### src/rtl/div_pkg.sv
// Shared definitions for the iterative signed divider.
//
// Contents:
//   DIV_WIDTH_DEFAULT - default operand/result width
//   div_state_e       - controller states (IDLE, RUN, FIXUP, DONE)
package div_pkg;

  localparam int DIV_WIDTH_DEFAULT = 32;

  typedef enum logic [1:0] {
    IDLE  = 2'd0,
    RUN   = 2'd1,
    FIXUP = 2'd2,
    DONE  = 2'd3
  } div_state_e;

endpackage

### src/rtl/div_step.sv
// One restoring division step.
// The step is purely combinational: shift in the next dividend bit,
// trial-subtract the divisor, and keep the difference only when the
// subtraction did not borrow.
//
// Ports:
//   i_rem     - partial remainder before this step (WIDTH+1 bits)
//   i_bit     - next dividend magnitude bit, MSB first
//   i_divisor - divisor magnitude (WIDTH+1 bits)
//   o_rem     - partial remainder after this step
//   o_qBit    - quotient bit produced by this step
module div_step
  import div_pkg::*;
#(
  parameter int WIDTH = DIV_WIDTH_DEFAULT
) (
  input  logic [WIDTH:0] i_rem,
  input  logic           i_bit,
  input  logic [WIDTH:0] i_divisor,
  output logic [WIDTH:0] o_rem,
  output logic           o_qBit
);

  logic [WIDTH+1:0] w_shift;
  logic [WIDTH+1:0] w_diff;

  // One extra bit above the shifted remainder acts as the borrow flag.
  assign w_shift = {i_rem, i_bit};
  assign w_diff  = w_shift - {1'b0, i_divisor};

  assign o_qBit = ~w_diff[WIDTH+1];
  assign o_rem  = w_diff[WIDTH+1] ? w_shift[WIDTH:0] : w_diff[WIDTH:0];

endmodule

### src/rtl/div_iter_32.sv
// Iterative signed divider (restoring, one quotient bit per clock).
// Operands are converted to magnitudes, divided over WIDTH cycles, then the
// quotient (and optionally the remainder) get their signs restored.
// The quotient truncates toward zero. Divide-by-zero and the single overflow
// case (most-negative / -1) raise data_exception.
//
// Optional feature: define DIV_ITER_REMAINDER_EN to add the data_remainder
// output (remainder carries the dividend's sign, A = Q*B + R).
//
// Ports:
//   clock          - rising-edge clock
//   reset_n        - asynchronous active-low reset
//   ctrl_div       - start strobe; restarts any operation in flight
//   data_operandA  - signed dividend, captured on start
//   data_operandB  - signed divisor, captured on start
//   data_result    - signed quotient, held until the next result
//   data_exception - divide-by-zero / overflow, valid with data_resultRDY
//   data_resultRDY - one-cycle pulse when a result is presented
//   data_remainder - signed remainder (DIV_ITER_REMAINDER_EN only)
module div_iter_32
  import div_pkg::*;
#(
  parameter int WIDTH = DIV_WIDTH_DEFAULT
) (
  input  logic             clock,
  input  logic             reset_n,
  input  logic             ctrl_div,
  input  logic [WIDTH-1:0] data_operandA,
  input  logic [WIDTH-1:0] data_operandB,
  output logic [WIDTH-1:0] data_result,
  output logic             data_exception,
  output logic             data_resultRDY
`ifdef DIV_ITER_REMAINDER_EN
  ,
  output logic [WIDTH-1:0] data_remainder
`endif
);

  localparam int CW = (WIDTH > 1) ? $clog2(WIDTH) : 1;
  localparam logic [CW-1:0] LAST_STEP = CW'(WIDTH - 1);

  div_state_e r_state;
  div_state_e w_nextState;

  logic [CW-1:0]    r_count;
  logic [WIDTH-1:0] r_quo;
  logic [WIDTH:0]   r_rem;
  logic [WIDTH:0]   r_divisor;
  logic             r_negQ;
  logic [WIDTH-1:0] r_qFix;
  logic             r_ovf;
`ifdef DIV_ITER_REMAINDER_EN
  logic             r_negR;
  logic [WIDTH-1:0] r_remFix;
`endif

  logic [WIDTH:0] w_aExt;
  logic [WIDTH:0] w_bExt;
  logic [WIDTH:0] w_aMag;
  logic [WIDTH:0] w_bMag;
  logic           w_bZero;
  logic [WIDTH:0] w_stepRem;
  logic           w_qBit;

  // Magnitudes are formed at WIDTH+1 bits so |most-negative| fits.
  assign w_aExt  = {data_operandA[WIDTH-1], data_operandA};
  assign w_bExt  = {data_operandB[WIDTH-1], data_operandB};
  assign w_aMag  = w_aExt[WIDTH] ? -w_aExt : w_aExt;
  assign w_bMag  = w_bExt[WIDTH] ? -w_bExt : w_bExt;
  assign w_bZero = (data_operandB == '0);

  div_step #(
    .WIDTH(WIDTH)
  ) u_step (
    .i_rem    (r_rem),
    .i_bit    (r_quo[WIDTH-1]),
    .i_divisor(r_divisor),
    .o_rem    (w_stepRem),
    .o_qBit   (w_qBit)
  );

  // State register.
  always_ff @(posedge clock or negedge reset_n) begin
    if (!reset_n) begin
      r_state <= IDLE;
    end else begin
      r_state <= w_nextState;
    end
  end

  // Next state. A start strobe wins in every state, so a running
  // operation is abandoned without ever being signalled.
  always_comb begin
    w_nextState = r_state;
    if (ctrl_div) begin
      w_nextState = w_bZero ? DONE : RUN;
    end else begin
      case (r_state)
        IDLE:    w_nextState = IDLE;
        RUN:     if (r_count == LAST_STEP) w_nextState = FIXUP;
        FIXUP:   w_nextState = DONE;
        DONE:    w_nextState = IDLE;
        default: w_nextState = IDLE;
      endcase
    end
  end

  // Datapath. On start the dividend magnitude is loaded into the quotient
  // shift register; quotient bits enter at the bottom as dividend bits
  // leave from the top. The magnitude's top bit is always zero for a
  // WIDTH-bit operand, so it simply seeds the partial remainder.
  // Divide-by-zero preloads the fixed-up result so DONE can present it
  // the cycle after the start.
  always_ff @(posedge clock or negedge reset_n) begin
    if (!reset_n) begin
      r_count        <= '0;
      r_quo          <= '0;
      r_rem          <= '0;
      r_divisor      <= '0;
      r_negQ         <= 1'b0;
      r_qFix         <= '0;
      r_ovf          <= 1'b0;
      data_result    <= '0;
      data_exception <= 1'b0;
      data_resultRDY <= 1'b0;
`ifdef DIV_ITER_REMAINDER_EN
      r_negR         <= 1'b0;
      r_remFix       <= '0;
      data_remainder <= '0;
`endif
    end else begin
      data_resultRDY <= 1'b0;
      if (ctrl_div) begin
        r_count   <= '0;
        r_quo     <= w_aMag[WIDTH-1:0];
        r_rem     <= {{WIDTH{1'b0}}, w_aMag[WIDTH]};
        r_divisor <= w_bMag;
        r_negQ    <= data_operandA[WIDTH-1] ^ data_operandB[WIDTH-1];
`ifdef DIV_ITER_REMAINDER_EN
        r_negR    <= data_operandA[WIDTH-1];
`endif
        if (w_bZero) begin
          r_qFix   <= '0;
          r_ovf    <= 1'b1;
`ifdef DIV_ITER_REMAINDER_EN
          r_remFix <= '0;
`endif
        end
      end else begin
        case (r_state)
          RUN: begin
            r_rem   <= w_stepRem;
            r_quo   <= {r_quo[WIDTH-2:0], w_qBit};
            r_count <= r_count + CW'(1);
          end
          FIXUP: begin
            // Only a positive quotient of 2^(WIDTH-1) can overflow.
            r_qFix   <= r_negQ ? -r_quo : r_quo;
            r_ovf    <= ~r_negQ & r_quo[WIDTH-1];
`ifdef DIV_ITER_REMAINDER_EN
            r_remFix <= r_negR ? -r_rem[WIDTH-1:0] : r_rem[WIDTH-1:0];
`endif
          end
          DONE: begin
            data_result    <= r_qFix;
            data_exception <= r_ovf;
            data_resultRDY <= 1'b1;
`ifdef DIV_ITER_REMAINDER_EN
            data_remainder <= r_remFix;
`endif
          end
          default: ;
        endcase
      end
    end
  end

endmodule

### config.mk
export PLATFORM = asap7
export DESIGN_NAME = div_iter_32
export DESIGN_NICKNAME = d
export VERILOG_FILES = /design/src/rtl/div_pkg.sv /design/src/rtl/div_step.sv /design/src/rtl/div_iter_32.sv
export SDC_FILE = /design/constraint.sdc
export NUM_CORES = 1
export LEC_CHECK = 0
export BUFFER_PORTS_ARGS = -buffer_cell BUFx2_ASAP7_75t_R
export CORE_ASPECT_RATIO = 2
export CORE_MARGIN = 1
export CORE_UTILIZATION = 25
export CORNER = TC
export CTS_CLUSTER_SIZE = 30
export DETAILED_ROUTE_END_ITERATION = 7
export GPL_TIMING_DRIVEN = 0
export MAX_ROUTING_LAYER = M5
export REMOVE_ABC_BUFFERS = 1
export SLEW_MARGIN = 10
export SYNTH_ARGS = -nofsm -noshare
export SYNTH_HDL_FRONTEND = slang
export SYNTH_SLANG_ARGS = --single-unit
export TNS_END_PERCENT = 5
### constraint.sdc
# times in ps, capacitances in fF
create_clock -name clock -period 620 [get_ports clock]
set_input_delay 62 -clock clock [delete_from_list [all_inputs] [get_ports clock]]
set_output_delay 62 -clock clock [all_outputs]
set_load 1 [all_outputs]
### asap7_excerpts/config.mk
# From asap7/config.mk (excerpt)
# A value set with ?= is a default, which the design's own settings replace.
export DONT_USE_CELLS          = *x1p*_ASAP7* *xp*_ASAP7*
export DONT_USE_CELLS          += SDF* ICG*
export MIN_ROUTING_LAYER       ?= M2
export MIN_CLK_ROUTING_LAYER   ?= M4
export MAX_ROUTING_LAYER       ?= M7
### asap7_excerpts/tech.lef
# From asap7/lef/asap7_tech_1x_201209.lef (excerpt)
LAYER M2
  TYPE ROUTING ;
  DIRECTION HORIZONTAL ;
  WIDTH 0.018 ;
  PITCH 0.045 0.036 ;
END M2
LAYER M3
  TYPE ROUTING ;
  DIRECTION VERTICAL ;
  PITCH 0.036 ;
  WIDTH 0.018 ;
END M3
LAYER M4
  TYPE ROUTING ;
  DIRECTION HORIZONTAL ;
  PITCH 0.048 ;
  WIDTH 0.024 ;
END M4
LAYER M5
  TYPE ROUTING ;
  DIRECTION VERTICAL ;
  PITCH 0.048 ;
  WIDTH 0.024 ;
END M5
LAYER M6
  TYPE ROUTING ;
  DIRECTION HORIZONTAL ;
  PITCH 0.064 ;
  WIDTH 0.032 ;
END M6
LAYER M7
  TYPE ROUTING ;
  DIRECTION VERTICAL ;
  PITCH 0.064 ;
  WIDTH 0.032 ;
  TYPE ROUTING ;
  DIRECTION VERTICAL ;
END M7
# From asap7/lef/asap7sc7p5t_28_R_1x_220121a.lef (excerpt)
SITE asap7sc7p5t
  CLASS CORE ;
  SIZE 0.054 BY 0.270 ;
END asap7sc7p5t
### asap7_excerpts/setRC.tcl
# From asap7/setRC.tcl (excerpt)
# Resistance in kohm and capacitance in fF, per um of wire. Final timing uses extracted values instead.
set_layer_rc -layer M2 -resistance 4.62311E-02 -capacitance 1.84542E-01
set_layer_rc -layer M3 -resistance 3.63251E-02 -capacitance 1.53955E-01
set_layer_rc -layer M4 -resistance 2.03083E-02 -capacitance 1.89434E-01
set_layer_rc -layer M5 -resistance 1.93005E-02 -capacitance 1.71593E-01
set_layer_rc -layer M6 -resistance 1.18619E-02 -capacitance 1.76146E-01
set_layer_rc -layer M7 -resistance 1.25311E-02 -capacitance 1.47030E-01
set_wire_rc -signal -resistance 3.23151E-02 -capacitance 1.73323E-01
set_wire_rc -clock -resistance 5.13971E-02 -capacitance 1.44549E-01
### asap7_excerpts/cells.lib
/* Parts of the Liberty data used for synthesis and timing (excerpt, values as in the source).
   Cells: for some kinds of gate, the type with the most total area after synthesis. Some cells of
   the worst setup path after layout are included. Delay tables are given for some arcs of that
   path, cut to the rows and columns near its slews and loads. Where several tables fit an arc's
   edges, the slowest sets its delay; tables that set no delay on this path are left out. All files
   have the units and conditions of the first. Other cells, attributes and tables are omitted. */
/* asap7/lib/NLDM/asap7sc7p5t_INVBUF_RVT_TT_nldm_220122.lib.gz */
library (asap7sc7p5t_INVBUF_RVT_TT_nldm_211120) {
  delay_model : table_lookup;
  capacitive_load_unit (1,ff);
  leakage_power_unit : "1pW";
  time_unit : "1ps";
  voltage_unit : "1V";
  nom_temperature : 25;
  nom_voltage : 0.7;
  operating_conditions (PVT_0P7V_25C) {
    process : 1;
    temperature : 25;
    voltage : 0.7;
  }
  lu_table_template (delay_template_7x7_x1) {
    variable_1 : input_net_transition;
    variable_2 : total_output_net_capacitance;
  }
  cell (BUFx2_ASAP7_75t_R) {
    area : 0.0729;
    pin (Y) {
      direction : output;
      function : "A";
      timing () {
        related_pin : "A";
        timing_sense : positive_unate;
        timing_type : combinational;
        cell_fall (delay_template_7x7_x1) {
          index_1 ("5, 10, 20");
          index_2 ("1.44, 2.88, 5.76, 11.52");
          values ( \
            "18.469, 21.5177, 26.7805, 36.4587", \
            "20.1543, 23.2247, 28.4881, 38.1668", \
            "23.8343, 26.8191, 32.0155, 41.7962" \
          );
        }
      }
    }
    pin (A) {
      direction : input;
      capacitance : 0.534279;
      rise_capacitance : 0.534279;
      fall_capacitance : 0.53423;
    }
  }
}
/* asap7/lib/NLDM/asap7sc7p5t_OA_RVT_TT_nldm_211120.lib.gz */
library (asap7sc7p5t_OA_RVT_TT_nldm_211120) {
  lu_table_template (delay_template_7x7_x1) {
    variable_1 : input_net_transition;
    variable_2 : total_output_net_capacitance;
  }
  cell (OAI22x1_ASAP7_75t_R) {
    area : 0.1458;
    pin (Y) {
      direction : output;
      function : "(!A1 * !A2) + (!B1 * !B2)";
      timing () {
        related_pin : "A2";
        timing_sense : negative_unate;
        timing_type : combinational;
        when : "(!A1 * B1 * !B2)";
        cell_fall (delay_template_7x7_x1) {
          index_1 ("160, 320");
          index_2 ("0.72, 1.44");
          values ( \
            "27.9428, 34.0124", \
            "35.4016, 43.4545" \
          );
        }
      }
    }
    pin (A1) {
      direction : input;
      capacitance : 1.07027;
      rise_capacitance : 1.05422;
      fall_capacitance : 1.07027;
    }
    pin (A2) {
      direction : input;
      capacitance : 1.2082;
      rise_capacitance : 1.2082;
      fall_capacitance : 1.20629;
    }
    pin (B1) {
      direction : input;
      capacitance : 0.978748;
      rise_capacitance : 0.977069;
      fall_capacitance : 0.978748;
    }
    pin (B2) {
      direction : input;
      capacitance : 1.12179;
      rise_capacitance : 1.12179;
      fall_capacitance : 1.1063;
    }
  }
}
/* asap7/lib/NLDM/asap7sc7p5t_SEQ_RVT_TT_nldm_220123.lib */
library (asap7sc7p5t_SEQ_RVT_TT_nldm_220123) {
  cell (DFFASRHQNx1_ASAP7_75t_R) {
    area : 0.37908;
    leakage_power () {
      value : 288.555;
    }
    pin (QN) {
      direction : output;
      function : "IQN";
    }
    pin (CLK) {
      direction : input;
      capacitance : 0.462899;
      rise_capacitance : 0.462899;
      fall_capacitance : 0.461096;
    }
    pin (D) {
      direction : input;
      capacitance : 0.561679;
      rise_capacitance : 0.561679;
      fall_capacitance : 0.558755;
    }
    pin (RESETN) {
      direction : input;
      capacitance : 0.73979;
      rise_capacitance : 0.73979;
      fall_capacitance : 0.737324;
    }
    pin (SETN) {
      direction : input;
      capacitance : 1.07945;
      rise_capacitance : 1.07724;
      fall_capacitance : 1.07945;
    }
    ff (IQN,IQNN) {
      clear : "!SETN";
      clocked_on : "CLK";
      next_state : "!D";
      preset : "!RESETN";
    }
  }
}
/* asap7/lib/NLDM/asap7sc7p5t_SIMPLE_RVT_TT_nldm_211120.lib.gz */
library (asap7sc7p5t_SIMPLE_RVT_TT_nldm_211120) {
  lu_table_template (delay_template_7x7_x1) {
    variable_1 : input_net_transition;
    variable_2 : total_output_net_capacitance;
  }
  cell (NAND2x1_ASAP7_75t_R) {
    area : 0.08748;
    leakage_power () {
      value : 91.2355;
    }
    pin (Y) {
      direction : output;
      function : "(!A) + (!B)";
      timing () {
        related_pin : "A";
        timing_sense : negative_unate;
        timing_type : combinational;
        cell_rise (delay_template_7x7_x1) {
          index_1 ("40, 80");
          index_2 ("5.76, 11.52, 23.04");
          values ( \
            "43.7216, 66.2966, 111.945", \
            "58.3469, 81.6269, 126.7" \
          );
        }
      }
    }
    pin (A) {
      direction : input;
      capacitance : 0.990183;
      rise_capacitance : 0.990183;
      fall_capacitance : 0.953971;
    }
    pin (B) {
      direction : input;
      capacitance : 0.990331;
      rise_capacitance : 0.988843;
      fall_capacitance : 0.990331;
    }
  }
  cell (OR5x1_ASAP7_75t_R) {
    area : 0.11664;
    pin (Y) {
      direction : output;
      function : "(A) + (B) + (C) + (D) + (E)";
      timing () {
        related_pin : "B";
        timing_sense : positive_unate;
        timing_type : combinational;
        cell_fall (delay_template_7x7_x1) {
          index_1 ("10, 20, 40, 80");
          index_2 ("2.88, 5.76, 11.52");
          values ( \
            "53.1285, 65.0112, 85.5596", \
            "55.2629, 67.1346, 87.6673", \
            "59.5825, 71.4489, 92.0036", \
            "67.7799, 79.8665, 100.514" \
          );
        }
      }
    }
    pin (A) {
      direction : input;
      capacitance : 0.516661;
      rise_capacitance : 0.516661;
      fall_capacitance : 0.515297;
    }
    pin (B) {
      direction : input;
      capacitance : 0.469667;
      rise_capacitance : 0.458156;
      fall_capacitance : 0.469667;
    }
    pin (C) {
      direction : input;
      capacitance : 0.468006;
      rise_capacitance : 0.456165;
      fall_capacitance : 0.468006;
    }
    pin (D) {
      direction : input;
      capacitance : 0.468636;
      rise_capacitance : 0.457041;
      fall_capacitance : 0.468636;
    }
    pin (E) {
      direction : input;
      capacitance : 0.505944;
      rise_capacitance : 0.493509;
      fall_capacitance : 0.505944;
    }
  }
  cell (XNOR2x2_ASAP7_75t_R) {
    area : 0.16038;
    leakage_power () {
      value : 236.537;
    }
    pin (Y) {
      direction : output;
      function : "(A * B) + (!A * !B)";
    }
    pin (A) {
      direction : input;
      capacitance : 0.972655;
      rise_capacitance : 0.968393;
      fall_capacitance : 0.972655;
    }
    pin (B) {
      direction : input;
      capacitance : 0.940348;
      rise_capacitance : 0.940348;
      fall_capacitance : 0.83577;
    }
  }
}
# After elaboration in Yosys (flattened, before gate mapping)
# Cells that the tools add are included.
word_totals:
  register_bits: 173
  inputBits: 67
op_classes:
  n_addsub: 5
  eq_ne: 6
  mux: 22
  bitwise_logic: 5
  reduce_logical: 7
ops:
  columns: ["cell", "count"]
  rows:
  - ["32-bit 2-to-1 mux", 6]
  - ["33-bit 2-to-1 mux", 5]
  - ["33-bit negator", 2]
  - ["34-bit by 33-bit subtractor with 34-bit output", 1]
  - ["32-bit zero test", 1]
  - ["32-bit negator", 1]
  - ["5-bit 2-to-1 mux", 2]
  - ["2-bit 2-to-1 mux", 3]
  - ["2-bit case mux with 3 select lines", 1]
  - ["5-bit by 1-bit adder with 5-bit output (second input constant)", 1]
  - ["5-bit equality test (second input constant)", 1]
  - ["1-bit 2-to-1 mux", 5]
  - ["2-bit equality test (second input constant)", 2]
  - ["2-bit AND reduction", 2]
  - ["2-bit nonzero test", 2]
  - ["3-bit != test (second input constant)", 1]
  - ["1-bit inverter", 3]
  - ["2-bit by 1-bit equality test with 1-bit output (second input constant)", 1]
  - ["2-bit zero test", 1]
  - ["2-bit by 1-bit != test with 1-bit output (second input constant)", 1]
  - ["2-bit OR reduction", 1]
  - ["1-bit bitwise AND", 1]
  - ["1-bit XOR", 1]

# Longest topological paths before layout
logic_depth:
  word_depth: 4
  ltp_mapped: 12
  mapped_depth_nobuf: 12

# Cells and area by module
# From an unflattened synthesis, not the netlist that was laid out.
hier_totals:
  cells_unflattened: 1540
  hier_area_um2: 202.910
by_module_without_submodules:
  columns: ["mod", "n_inst", "cells_per_inst", "area_per_inst_um2", "seq_area_each_um2"]
  rows:
  - ["div_iter_32", 1, 1064, 151.020, 65.202]
  - ["div_step", 1, 476, 51.890, 0.000]

# Least setup slack after synthesis
# OpenSTA, ideal clock, no wires.
synth_timing:
  path_type: "input -> register"
  startpoint: "input port data_operandB[3]"
  endpoint: "register r_qFix[11]"
  arrival_ps: 536.1
  slack_ps: 75.8
  stages: 11
  path_buffers: 2
  path_cell_list: "OR5x1 OR5x1 OR5x1 BUFx2 OR5x1 OR4x1 OR3x1 OR4x1 NAND2x2 BUFx4f OAI22x1"
synth_via:
  elab_chain_len: 3
synth_rtl:
  columns: ["element", "line", "source"]
  rows:
  - ["start: declaration", "div_iter_32.sv:29", "input logic [WIDTH-1:0] data_operandB,"]
  - ["32-bit zero test", "div_iter_32.sv:70", "assign w_bZero = (data_operandB == '0);"]
  - ["2-bit by 1-bit != test with 1-bit output (no source line)", null, null]
  - ["2-bit AND reduction (no source line)", null, null]
  - ["end signal: assignment", "div_iter_32.sv:158", "r_qFix <= r_negQ ? -r_quo : r_quo;"]
  - ["end: declaration", "div_iter_32.sv:50", "logic [WIDTH-1:0] r_qFix;"]
# No other way between the ends.
# A chain may end at the register's enable or synchronous reset.

# Worst setup path in the final report
layout_timing:
  startpoint: "input port data_operandB[0]"
  endpoint: "register r_qFix[12]"
# Same word-level chain as after synthesis.

# The excerpt's cells in the synthesized netlist
synth_cells_by_type:
  columns: ["cell_type", "count", "total_area_um2"]
  rows:
  - ["DFFASRHQNx1", 172, 65.202]
  - ["XNOR2x2", 95, 15.236]
  - ["NAND2x1", 148, 12.947]
  - ["BUFx2", 71, 5.176]
  - ["OAI22x1", 25, 3.645]
  - ["OR5x1", 13, 1.516]
  - ["types not in the excerpt (32)", 870, 84.520]
  - ["total", 1394, 188.242]

# Cell delays on the worst setup path of the routed design
# Loads are pin plus wire capacitance. Wire resistance can move a delay away from a plain table lookup.
layout_launch:
  path_type: "input -> register"
  port_arrival_ps: 62.0
layout_path_arcs:
  columns: ["cell_type", "arc", "edges", "wire_delay_in_ps", "in_slew_ps", "output_load_fF", "arc_delay_ps"]
  rows:
  - ["BUFx2", "A->Y", "fall->fall", 0.0, 0.1, 4.38, 22.2]
  - ["OR5x1", "B->Y", "fall->fall", 0.3, 20.5, 3.79, 58.9]
  - ["OR5x1", "E->Y", "fall->fall", 0.4, 39.1, 3.10, 64.1]
  - ["OR5x1", "D->Y", "fall->fall", 0.2, 33.7, 6.84, 76.2]
  - ["OR5x1", "E->Y", "fall->fall", 3.2, 62.4, 3.20, 67.3]
  - ["OR4x1", "D->Y", "fall->fall", 0.7, 35.2, 6.78, 65.7]
  - ["OR3x1", "B->Y", "fall->fall", 2.3, 58.7, 2.40, 46.3]
  - ["OR4x1", "D->Y", "fall->fall", 0.2, 24.7, 4.16, 55.2]
  - ["NAND2x1", "A->Y", "fall->rise", 1.4, 42.4, 21.98, 106.9]
  - ["OAI22x1", "A2->Y", "rise->fall", 4.1, 210.9, 0.72, 30.3]
layout_path_end:
  arrival_ps: 668.1
  required_time_ps: 686.9
  slack_ps: 18.7

==> impl_metrics.env <==
export IMPL_status="finished, final reports clean"
export IMPL_cpPeakStageDelay_ps=107
export IMPL_slew_headroom=0.296
export IMPL_path_cells="BUFx2 > OR5x1 > OR5x1 > OR5x1 > OR5x1 > OR4x1 > OR3x1 > OR4x1 > NAND2x1 > OAI22x1"
export IMPL_drc_errors=0
export IMPL_cpMostUsedCell="OR5x1"
export IMPL_synth_top_area_frac=0.346
export IMPL_min_delay_worst_endpoint="r_divisor[31]"
export IMPL_hp_class="primary input to flip-flop"
export IMPL_cts_resized_gates=0
export IMPL_crit_type="primary input to flip-flop"
export IMPL_finalMaxSlewViolations=0
export IMPL_path_clk_slew_ps=14
export IMPL_dieArea_um2=873
export IMPL_vias=13678
export IMPL_portBuffers=100
export IMPL_fin_setup_tns_ps=0
export IMPL_postSynthCellCount=1394
export IMPL_synth_area_top_cells="DFFASRHQNx1 (35%), XNOR2x2 (8.1%), NAND2x1 (6.9%)"
export IMPL_start_util=0.252
export IMPL_worst_path_buf_inv=1
export IMPL_drv_cap=0
export IMPL_worst_ep_required_time_ps=687
export IMPL_num_io_pins=101
export IMPL_synth_cell_area_um2=188
export IMPL_grt_max_degree=48
export IMPL_finalCritPeriodShare=0.970
export IMPL_dp_cells=1904
export IMPL_clock_path_buffers=2
export IMPL_start_kind="primary input"
export IMPL_hold_viol=0
export IMPL_hp_start="data_operandB[30]"
export IMPL_rows=143
export IMPL_root_buffer="BUFx8"
export IMPL_slowest_stage="NAND2x1"
export IMPL_drive_above_1_share=0.372
export IMPL_route_antenna_remaining_nets=0
export IMPL_final_area_um2=220
export IMPL_worstRegToRegCells=10
export IMPL_top_layer="M5"
export IMPL_cts_made_buffers=17
export IMPL_viasPerCell=7.05
export IMPL_holdPathStages=3
export IMPL_timing_final_crit_period_ps=601
export IMPL_gr_total_overflow=0
export IMPL_p_total_mw=1.40
export IMPL_fin_nets=1711
export IMPL_cts_tree="done"
export IMPL_fp_dieH_um=40.8
export IMPL_rr_startpoint="r_rem[2]"
export IMPL_stdcell_count=1941
export IMPL_h_tree_depth=4
export IMPL_rsz0062_at_grt="false"
export IMPL_gp_congestion=0.663
export IMPL_seq_area_frac_synth=0.346
export IMPL_critPathTopFamily="simple AND/OR/NAND/NOR gates"
export IMPL_firstDrtPassIters=4
export IMPL_place_detailed_hpwl_um=3380
export IMPL_tightestPinTransition_ps=225
export IMPL_final_util=0.294
export IMPL_first_iter_violations=316
export IMPL_ir_worst_vdd_mv=2.85
export IMPL_end_kind="flip-flop"
export IMPL_wl_um=4480
export IMPL_area_delta_synth_final_pct=16.7
export IMPL_synth_seq_cells=172
export IMPL_die_w_um=21.4
export IMPL_critPathArrivalTime_ps=668
export IMPL_setup_viol=0
export IMPL_wl_m2_um=1520
export IMPL_yosysWarningCount=1
export IMPL_grt_pass1_wl_um=6880
export IMPL_m4_length_um=250
export IMPL_leakagePower_nw=166
export IMPL_cts_sinks=172
export IMPL_wl_m3_um=2570
export IMPL_grt_pass1_vias=13014
export IMPL_yosys_area_top_type="DFFASRHQNx1"
export IMPL_reg2reg_slack_ps=46
export IMPL_core_um2=746
export IMPL_max_freq_ghz=1.66
export IMPL_wl_per_cell_um=2.31
export IMPL_place_area_um2=212
export IMPL_antenna_cells=0
export IMPL_postCtsSetupBuffers=0
export IMPL_clk_latency_ps=86
export IMPL_cp_max_fo=17
export IMPL_r2r_end="r_rem[19]"
export IMPL_skew_ps=12.0
export IMPL_synth_cell_types=38
export IMPL_power_density_nw_per_um2=6350
export IMPL_track_usage=0.0813
export IMPL_avgSynthCellArea_um2=0.135
## final cells by class
class,instances,area [um^2]
Inverter,121,5.32
Sequential cell,172,65.2
Multi-Input combinational cell,1027,112
Clock buffer,20,5.86
Clock inverter,11,1.43
Tap cell,286,8.34
Tie cell,172,7.52
Timing Repair Buffer,132,13.6
Fill cell,3450,527
## report_power, final
part / internal (mW) / switching (mW)
combinational: 0.328 / 0.305
clock: 0.209 / 0.150
sequential: 0.329 / 0.0745
total: 0.866 / 0.529
## cell usage in the layout (no fill, tap or decap), drive strengths merged, types with 16 or more instances in the layout
| cell type | n |
|---|---|
| DFFASRHQN | 172 |
| OA211 | 67 |
| AND2 | 75 |
| OAI21 | 35 |
| XNOR2 | 95 |
| BUF | 152 |
| AND3 | 52 |
| NAND2 | 150 |
| AND4 | 31 |
| OR2 | 22 |
| AO21 | 99 |
| MAJ | 16 |
| OA21 | 116 |
| XOR2 | 47 |
| INV | 130 |
| OR4 | 20 |
| TIEHI | 172 |
| OR3 | 89 |
| OAI22 | 25 |
## through the flow
stage / setup WS [ps] / hold WS (ps)
2_1_floorplan: -57.5 / 40.8
3_3_place_gp: -454 / 58.4
3_5_place_dp: -83.7 / 58.7
4_1_cts: 16.8 / 2.57
5_1_grt: 1.23 / 3.01
6_report: 18.7 / 7.77
## synthesized netlist by cell type
cell type,count
DFFASRHQNx1,172
NAND2x1,148
INVx1,121
OA21x2,116
AO21x1,99
XNOR2x2,95
OR3x1,89
AND2x2,75
BUFx2,71
OA211x2,67
AND3x1,52
XOR2x2,47
OAI21x1,35
AND4x1,31
OAI22x1,25
OR2x2,22
OR4x1,20
MAJx2,16
NOR2x1,15
OR5x1,13
AOI21x1,10
AO221x1,8
AO22x1,8
AO32x1,6
AOI211x1,6
AO211x2,5
AND5x1,4
OA31x2,4
AO31x2,3
BUFx4f,2
NAND3x1,2
AOI22x1,1
BUFx3,1
FAx1,1
NAND2x2,1
NOR3x1,1
OA222x2,1
TIEHIx1,1
## worst max-delay path by stage
| stage | start | end | slack, ps | cells past startpoint |
|---|---|---|---|---|
| 2_1_floorplan | ctrl_div | data_exception | -57 | 3 |
| 3_3_place_gp | ctrl_div | data_result[12] | -454 | 4 |
| 3_5_place_dp | data_operandB[0] | r_ovf | -84 | 11 |
| 4_1_cts | data_operandB[0] | r_qFix[4] | 17 | 10 |
| 5_1_grt | data_operandB[0] | r_qFix[4] | 1 | 10 |
| 6_report | data_operandB[0] | r_qFix[12] | 19 | 10 |
## per-layer routing
layer,track usage,vias up
M1,-,5178
M7,-,-
M5,0.0201,0
M4,0.0132,103
M2,0.118,7809
M6,-,0
M3,0.148,588
## cell families (layout without fill, tap and decap cells)
logic type                 Yosys count  count (layout)  synth area share
and+or+nand+nor                    473             474             0.228
AOI/OAI and AO/OA                  394             394             0.235
buffers and inverters              195             284            0.0573
DFF                                172             172             0.346
xor gates and xnor gates           142             142             0.121
adders and majority gates           17              17            0.0122
other                                1             172          0.000232
## registers in the layout (all words and copies together), names as in the netlist, 2 cells and up
name,cells
r_count,5
r_quo,32
data_result,32
r_qFix,32
r_state,2
r_rem,33
r_divisor,32
## tightest hold or removal path, cell delays in order
cell and delay (ps):
BUFx2 17, OR4x1 18, OAI21x1 7
## timing repair
item | in CTS | in global routing
endpoints found under the hold margin | 37 | 0
hold buffers | 3 | 0
endpoints found under the setup margin | 1 | 0
Power figures use the tool's default switching activity.
